<file path="config.mk">
export PLATFORM = ihp-sg13g2
export DESIGN_NAME = gshare_btb_predictor
export DESIGN_NICKNAME = d
export VERILOG_FILES = /design/src/rtl/gshare_btb_predictor.sv
export SDC_FILE = /design/constraint.sdc
export NUM_CORES = 2
export LEC_CHECK = 0
export ABC_AREA = 1
export BUFFER_PORTS_ARGS = -buffer_cell sg13g2_buf_2
export CAP_MARGIN = 20
export CORE_ASPECT_RATIO = 0.75
export CORE_MARGIN = 35
export CORE_UTILIZATION = 52
export CTS_CLUSTER_SIZE = 4
export DETAILED_ROUTE_END_ITERATION = 6
export GPL_ROUTABILITY_DRIVEN = 0
export PLACE_DENSITY = 0.82
export SYNTH_ARGS = -nofsm -noshare
export SYNTH_HDL_FRONTEND = slang
export SYNTH_SLANG_ARGS = --single-unit
</file>
<file path="constraint.sdc">
create_clock -name clk -period 5 [get_ports clk]
set_clock_uncertainty 0.2 [all_clocks]
set_input_delay 1 -clock clk [delete_from_list [all_inputs] [get_ports clk]]
set_output_delay 1 -clock clk [all_outputs]
set_load 0.005 [all_outputs]
</file>
<file path="src/rtl/gshare_btb_predictor.sv">
// gshare_btb_predictor: gshare PHT + tagged BTB + speculative GHR with recovery; `define BP_STATS_EN adds update/mispredict counters
module gshare_btb_predictor #(
  parameter int PC_W      = 32,
  parameter int IDX_W     = 8,
  parameter int GHR_W     = 8,
  parameter int BTB_IDX_W = 6,
  parameter int TAG_W     = 8
) (
  input  logic             clk,
  input  logic             rst,
  output logic             ready,
  input  logic             fetch_valid,
  input  logic [PC_W-1:0]  fetch_pc,
  output logic             pred_hit,
  output logic             pred_taken,
  output logic [PC_W-1:0]  pred_target,
  output logic [GHR_W-1:0] pred_ghr,
  input  logic             upd_valid,
  input  logic [PC_W-1:0]  upd_pc,
  input  logic [GHR_W-1:0] upd_ghr,
  input  logic             upd_is_cond,
  input  logic             upd_taken,
  input  logic [PC_W-1:0]  upd_target,
  input  logic             upd_mispredict
`ifdef BP_STATS_EN
  ,
  output logic [31:0]      stat_branches,
  output logic [31:0]      stat_mispredicts
`endif
);
  localparam int PTR_W = (IDX_W > BTB_IDX_W) ? IDX_W : BTB_IDX_W;
  localparam int PHT_N = 1 << IDX_W;
  localparam int BTB_N = 1 << BTB_IDX_W;

  typedef enum logic {INIT, RUN} state_e;

  state_e             state_q;
  logic [PTR_W-1:0]   ptr_q;
  logic               ready_q;
  logic [GHR_W-1:0]   ghr_q, ghr_d;
  logic [1:0]         pht_q [PHT_N];
  logic [BTB_N-1:0]   valid_q, uncond_q;
  logic [TAG_W-1:0]   tag_q [BTB_N];
  logic [PC_W-1:0]    target_q [BTB_N];

  logic [IDX_W-1:0]     f_pidx, u_pidx;
  logic [BTB_IDX_W-1:0] f_bidx, u_bidx;
  logic [TAG_W-1:0]     f_tag, u_tag;
  logic [1:0]           ctr, cnt_d;
  logic                 upd_on, pht_we, btb_we, recover, spec_shift;

  assign f_pidx = fetch_pc[IDX_W+1:2] ^ IDX_W'(ghr_q);
  assign f_bidx = fetch_pc[BTB_IDX_W+1:2];
  assign f_tag  = fetch_pc[TAG_W+BTB_IDX_W+1:BTB_IDX_W+2];
  assign u_pidx = upd_pc[IDX_W+1:2] ^ IDX_W'(upd_ghr);
  assign u_bidx = upd_pc[BTB_IDX_W+1:2];
  assign u_tag  = upd_pc[TAG_W+BTB_IDX_W+1:BTB_IDX_W+2];

  assign ready       = ready_q;
  assign pred_hit    = ready_q & valid_q[f_bidx] & (tag_q[f_bidx] == f_tag);
  assign pred_taken  = pred_hit & (uncond_q[f_bidx] | pht_q[f_pidx][1]);
  assign pred_target = pred_hit ? target_q[f_bidx] : '0;
  assign pred_ghr    = ghr_q;

  assign upd_on     = ready_q & upd_valid;
  assign pht_we     = upd_on & upd_is_cond;
  assign btb_we     = upd_on & upd_taken;
  assign recover    = upd_on & upd_mispredict;
  assign spec_shift = ready_q & fetch_valid & pred_hit & ~uncond_q[f_bidx];
  assign ctr        = pht_q[u_pidx];

  // Saturating counter step and GHR next state (recovery beats speculation)
  always_comb begin
    cnt_d = upd_taken ? ((ctr == 2'b11) ? ctr : ctr + 2'd1)
                      : ((ctr == 2'b00) ? ctr : ctr - 2'd1);
    ghr_d = recover    ? (upd_is_cond ? ((upd_ghr << 1) | GHR_W'(upd_taken)) : upd_ghr) :
            spec_shift ? ((ghr_q << 1) | GHR_W'(pred_taken)) : ghr_q;
  end

  // Init sweep FSM: one table entry cleared per cycle, ready raised on entering RUN
  always_ff @(posedge clk or negedge rst) begin
    if (!rst) begin
      state_q <= INIT;
      ptr_q   <= '0;
      ready_q <= 1'b0;
    end else if (state_q == INIT) begin
      ptr_q <= ptr_q + PTR_W'(1);
      if (ptr_q == '1) begin
        state_q <= RUN;
        ready_q <= 1'b1;
      end
    end
  end

  // Global history register; held at zero through INIT because ready_q gates both sources
  always_ff @(posedge clk or negedge rst) begin
    if (!rst) ghr_q <= '0;
    else      ghr_q <= ghr_d;
  end

  // Table storage: cleared by the sweep, trained from resolution once running
  always_ff @(posedge clk) begin
    if (state_q == INIT) begin
      pht_q[ptr_q[IDX_W-1:0]]       <= 2'b01;
      valid_q[ptr_q[BTB_IDX_W-1:0]] <= 1'b0;
    end else begin
      if (pht_we) pht_q[u_pidx] <= cnt_d;
      if (btb_we) begin
        valid_q[u_bidx]  <= 1'b1;
        uncond_q[u_bidx] <= ~upd_is_cond;
        tag_q[u_bidx]    <= u_tag;
        target_q[u_bidx] <= upd_target;
      end
    end
  end

`ifdef BP_STATS_EN
  logic [31:0] stat_br_q, stat_mp_q;

  assign stat_branches    = stat_br_q;
  assign stat_mispredicts = stat_mp_q;

  // Saturating resolution counters
  always_ff @(posedge clk or negedge rst) begin
    if (!rst) begin
      stat_br_q <= '0;
      stat_mp_q <= '0;
    end else if (upd_on) begin
      if (stat_br_q != '1) stat_br_q <= stat_br_q + 32'd1;
      if (upd_mispredict && stat_mp_q != '1) stat_mp_q <= stat_mp_q + 32'd1;
    end
  end
`endif
endmodule

</file>
Word-level counts from Yosys, hierarchy flattened
Memory sizes are Yosys's and may differ from the RTL's.
Cells that the tools add are included.
{ "word_totals": {"regBits": 146, "mem_bits_rw": 3072, "in_bits": 111, "out_inout_bits": 43, "n_memories": 3} }
{ "op_classes": {"addsub": 3, "order_cmp": 5, "eq_ne": 4, "muxes": 30, "bitwise_logic": 21, "reduce_logical": 7} }
{ "mem_list": {"columns": ["name", "words", "word_bits", "rd", "rd_ports_with_merged_regs", "write_ports", "line", "text"], "rows": [
  ["target_q", 64, 32, 1, 0, 1, "44", "logic [PC_W-1:0] target_q [BTB_N];"],
  ["pht_q", 256, 2, 2, 0, 1, "41", "logic [1:0] pht_q [PHT_N];"],
  ["tag_q", 64, 8, 1, 0, 1, "43", "logic [TAG_W-1:0] tag_q [BTB_N];"]
]} }
{ "op_table": {"columns": ["operator", "n"], "rows": [
  ["$mux 64", 2],
  ["$and 64x64->64", 1],
  ["$bwmux 64", 1],
  ["$not 64->64", 1],
  ["$or 64x64->64", 1],
  ["$mux 32", 1],
  ["$mux 8", 4],
  ["$lt 6x7->1 const B", 3],
  ["$or 8x1->8", 2],
  ["$xor 8x8->8", 2],
  ["$mux 1", 14],
  ["$bmux 1 s6", 2],
  ["$demux 1 s6", 2],
  ["$ge 6x1->1 const B", 2],
  ["$and 1x1->1", 10],
  ["$add 8x1->8 const B", 1],
  ["$eq 8x8->1", 1],
  ["$eq 8x8->1 const B", 1],
  ["$mux 2", 4],
  ["$reduce_and 2->1", 2],
  ["$not 1->1", 3],
  ["$add 2x1->2 const B", 1],
  ["$eq 2x2->1 const B", 1],
  ["$logic_and 1x1->1", 2],
  ["6 further kinds", 6]
]} }

Logic depth before layout (Yosys ltp)
{ "depth": {"depth_word": 8, "depth_mapped": 27, "mapped_depth_nobuf": 20} }

Worst setup path after synthesis
No wires, ideal clock.
{ "synth_timing": {"path_kind": "input to output", "startpoint": "in fetch_pc[2]", "endpoint": "out pred_target[10]", "arrival_ns": 2.422, "required_time_ns": 3.800, "slack_ns": 1.378, "path_stages": 19, "cell_sequence": "buf_8 inv_1 buf_8 buf_16 buf_8 buf_8 a21o_1 o21ai_1 nand3_1 nand2_1 nand3_1 nand3b_1 nand2_1 nor2_1 nand3_1 nor2_2 inv_4 buf_8 a21oi_1"} }
{ "synth_between": {"elab_chain_cells": 5} }
{ "synth_rtl": {"columns": ["item", "line", "text"], "rows": [
  ["from (decl)", "13", "input logic [PC_W-1:0] fetch_pc,"],
  ["parallel branches: the longest is 3 deep, another holds $mem_v2 64x8", null, null],
  ["$and 1x1->1 (*)", "60", "assign pred_hit = ready_q & valid_q[f_bidx] & (tag_q[f_bidx] == f_tag);"],
  ["named net pred_hit", "14", "output logic pred_hit,"],
  ["$mux 32 (*)", "62", "assign pred_target = pred_hit ? target_q[f_bidx] : '0;"],
  ["to (decl)", "16", "output logic [PC_W-1:0] pred_target,"]
]} }
Mark *: on every way through the listed nets, which the timed path passes. The select of a mux whose other input is x is not followed.

Worst setup path in the final report
{ "layout_timing": {"startpoint": "in fetch_pc[3]", "endpoint": "out pred_target[7]"} }
{ "layout_between": {"elab_chain_cells": 5} }
{ "layout_rtl": {"columns": ["item", "line"], "rows": [
  ["parallel branches: the longest is 4 deep, another holds $mem_v2 64x8", null],
  ["$mux 32 (*)", "62"]
]} }
Every way passes the cells marked *. The select of a mux whose other input is x is not followed.

==> impl_metrics.ini <==
[setup_path]
crit_type = in2out
endpoint_kind = output port
cpLargestDelayFamily = buffers and inverters
crit_path_frequent_cell = buf_2
critical_path_buf_inv_count = 10
startpoint = fetch_pc[3]
r2r_start = state_q
worst-r2r-setup-slack_ps = 1770
path_max_fanout = 8
cp_cell_sequence = buf_2, buf_4, buf_2, buf_1, buf_1, buf_1, buf_1, nand3_1, nand3_1, a21o_1, a22oi_1, buf_2, nor2_1, buf_2, buf_2
critical_path_required_ps = 3800
rr_endpoint = target_q[40][10]
arrival_ps = 3670
crit_slowest_cell = buf_1
setup.worst_path.end = pred_target[7]
critPathLaunchType = primary input
reg2regPathDepth = 8
crit_cells = 15
cpPeakStageDelay_ps = 340

[routing]
drt.antenna.violating_nets = 0
drt-wirelength-per-cell_microns = 32.5
wirelength_microns = 809000
drc = 0
vias = 159468
drtIter0Drc = 13527
vias_per_cell = 6.41
first_pass_iters = 5

[sta]
slew_violations = 0
setup_tns_ps = 0
rsz0062_at_grt = no
relSlewSlack = 0.442
drv_fanout = 10
post-route-period-util = 0.973
timing.final.ws_setup_ps = 133
period_needed_ps = 4870
max_freq_mhz = 205
setup_viol = 0
timing_hold_violations_final = 0
worstMarginPinSlew_ps = 1400
whs_ps = 83.4

[clock_tree]
cts_tree = built
root_buffer = buf_16
holdBufCountCts = 0
path_clk_slew_ps = 20
ctsLongestPathBuffers = 4
numCtsBuffers = 942
h-tree-depth = 7
numClockSinks = 3218
insertion_delay_ps = 530

[layout]
final_cell_mix = nand2_1, o21ai_1, dfrbpq_1
fill_cells = 25321
layout-drive-gt1-share = 0.0701
register_area_sq_mm = 0.158
utilization = 0.654
syn_to_final_growth_pct = 24.4
multi_input_area_sq_mm = 0.113
final_common_cell = nand2_1
nets = 24892

[global_route]
gr-total-overflow = 0
grt_max_degree = 17
antenna_found_initial = 7
grt_pass1_wl_microns = 1180000
grt_usage = 0.144
grt_pass1_vias = 150946

[synthesis]
syn_area_sq_mm = 0.299
synth-simple-area-share = 0.195
synth_cells = 19534
yosys.cell_types.count = 35
syn_avg_cell_area_sq_um = 15.3
synth_seq_cells = 3218
synth_warnings = 1
synth_seq_area_share = 0.527
synthXorXnorAreaFrac = 0.00102
synth.mux.area_fraction = 0.00407
synth_comb_area_leader = simple AND/OR/NAND/NOR gates
synth-compound-area-share = 0.176

[power]
peakVddDrop_uv = 24900
power.switching_w = 0.0133
internal-power_w = 0.0654
p_clk_frac = 0.520
sw_frac_of_total = 0.169
powerDensity_mw_per_mm2 = 212
p_leak_nw = 15300
share_comb_of_total_power = 0.037
seq_power_share = 0.443

[floorplan]
dieArea_sq_mm = 0.687
fp-row-count = 172
core_sq_mm = 0.569
die_w_microns = 945
taps = 0
start_util = 0.525
dieHeight_microns = 727
io_pins = 154

[hold_path]
min_path_type = reg2reg

[place]
hpwl_microns = 578000
preCtsSetupSlack_ps = -125
port_buffers = 117

[flow_run]
drv_cap = 0

[status]
status = finished with violations
failed_checks = max-fanout violations
what timing repair did:
action | 4_1_cts | 5_1_grt
pin swaps | 0 | 11
setup endpoints to repair | 10 | 33
resized for setup | 13 | 59
setup buffers | 0 | 5
state kept, by name, indices dropped and copies added, names as in the netlist:
name and cells:
tag_q 512, ptr_q 8, ready 1, valid_q 64, state_q 1, pred_ghr 8, pht_q 512, uncond_q 64
target_q 2048
metrics by stage:
stage	total power [W]	cells	cell area (sq um)
floorplan	0.0371	22733	322000
global placement	0.0377	23831	325000
detailed placement	0.0377	23832	325000
CTS	0.0782	24866	372000
global route	0.0797	24872	372000
finish	0.0787	24885	372000
routing by layer:
| layer | vias to the layer above | global-route usage | wire length [microns] |
|---|---|---|---|
| Metal5 | - | 0.00224 | 6650 |
| Metal2 | 74073 | 0.321 | 354000 |
| Metal4 | 439 | 0.0158 | 76900 |
| Metal3 | 10359 | 0.244 | 372000 |
| Metal1 | 74597 | - | - |
area by class of cell:
class | instances | area share
tie | 3200 | 0.0625
multi-input combinational | 13182 | 0.303
clock buffer | 1033 | 0.126
inverter | 1226 | 0.0182
sequential | 3218 | 0.424
clock inverter | 1 | 0.0000195
antenna | 14 | 0.000205
timing repair buffer | 3011 | 0.0662
kinds of logic (layout without fill, tap and decap cells):
family	count (synthesis)	in the layout
multiplexers	67	67
flip-flops	3218	3218
XOR/XNOR	21	21
other	1	3214
AND/OR/NAND/NOR	7441	7441
AO/OA/AOI/OAI	5653	5653
buffers and inverters	3133	5271
worst min-delay path: cells and delay by family, from the launching register on:
family             cells  cell delay, ps
AOI/OAI and AO/OA      2              70
DFF                    1             170
cell usage after synthesis:
cell type  instances  area share
a21o_1           132      0.0056
a21oi_1         1562       0.047
a21oi_2            3     0.00015
a221oi_1         133      0.0065
a22oi_1          136      0.0049
and2_1            36      0.0011
and3_1            16     0.00068
buf_1           1035       0.025
buf_16            72       0.011
buf_2            400       0.012
buf_4            214       0.010
buf_8            186       0.015
dfrbpq_1        3218        0.53
inv_1           1196       0.022
inv_2             22     0.00053
inv_4              7     0.00025
inv_8              1    0.000061
mux2_1            67      0.0041
nand2_1         4819        0.12
nand2_2           10     0.00036
nand2b_1         457       0.014
nand3_1         1457       0.044
nand3b_1          14     0.00059
nand4_1            1    0.000036
nor2_1           398      0.0097
nor2_2            63      0.0023
nor2b_1           76      0.0023
nor3_1            91      0.0028
nor3_2             1    0.000055
nor4_1             1    0.000036
o21ai_1         3687        0.11
or3_1              1    0.000042
tiehi              1    0.000024
xnor2_1            9     0.00044
xor2_1            12     0.00058
power by group through the flow:
stage | registers, W | logic, W | clock network (W)
floorplan | 0.0351 | 0.00197 | 0
global route | 0.0348 | 0.00310 | 0.0418
CTS | 0.0348 | 0.00271 | 0.0406
detailed placement | 0.0351 | 0.00265 | 0
global placement | 0.0351 | 0.00261 | 0
finish | 0.0348 | 0.00289 | 0.0409
how the worst min path moves through the flow:
stage,from,to,slack (ps),cells after the start
3_3_place_gp,valid_q[1],valid_q[1],70,2
6_report,valid_q[58],valid_q[58],80,2
3_5_place_dp,valid_q[6],valid_q[6],80,2
5_1_grt,tag_q[42][1],tag_q[42][1],90,2
2_1_floorplan,valid_q[26],valid_q[26],60,2
4_1_cts,valid_q[6],valid_q[6],80,2
(Power assumes the default switching activity.)
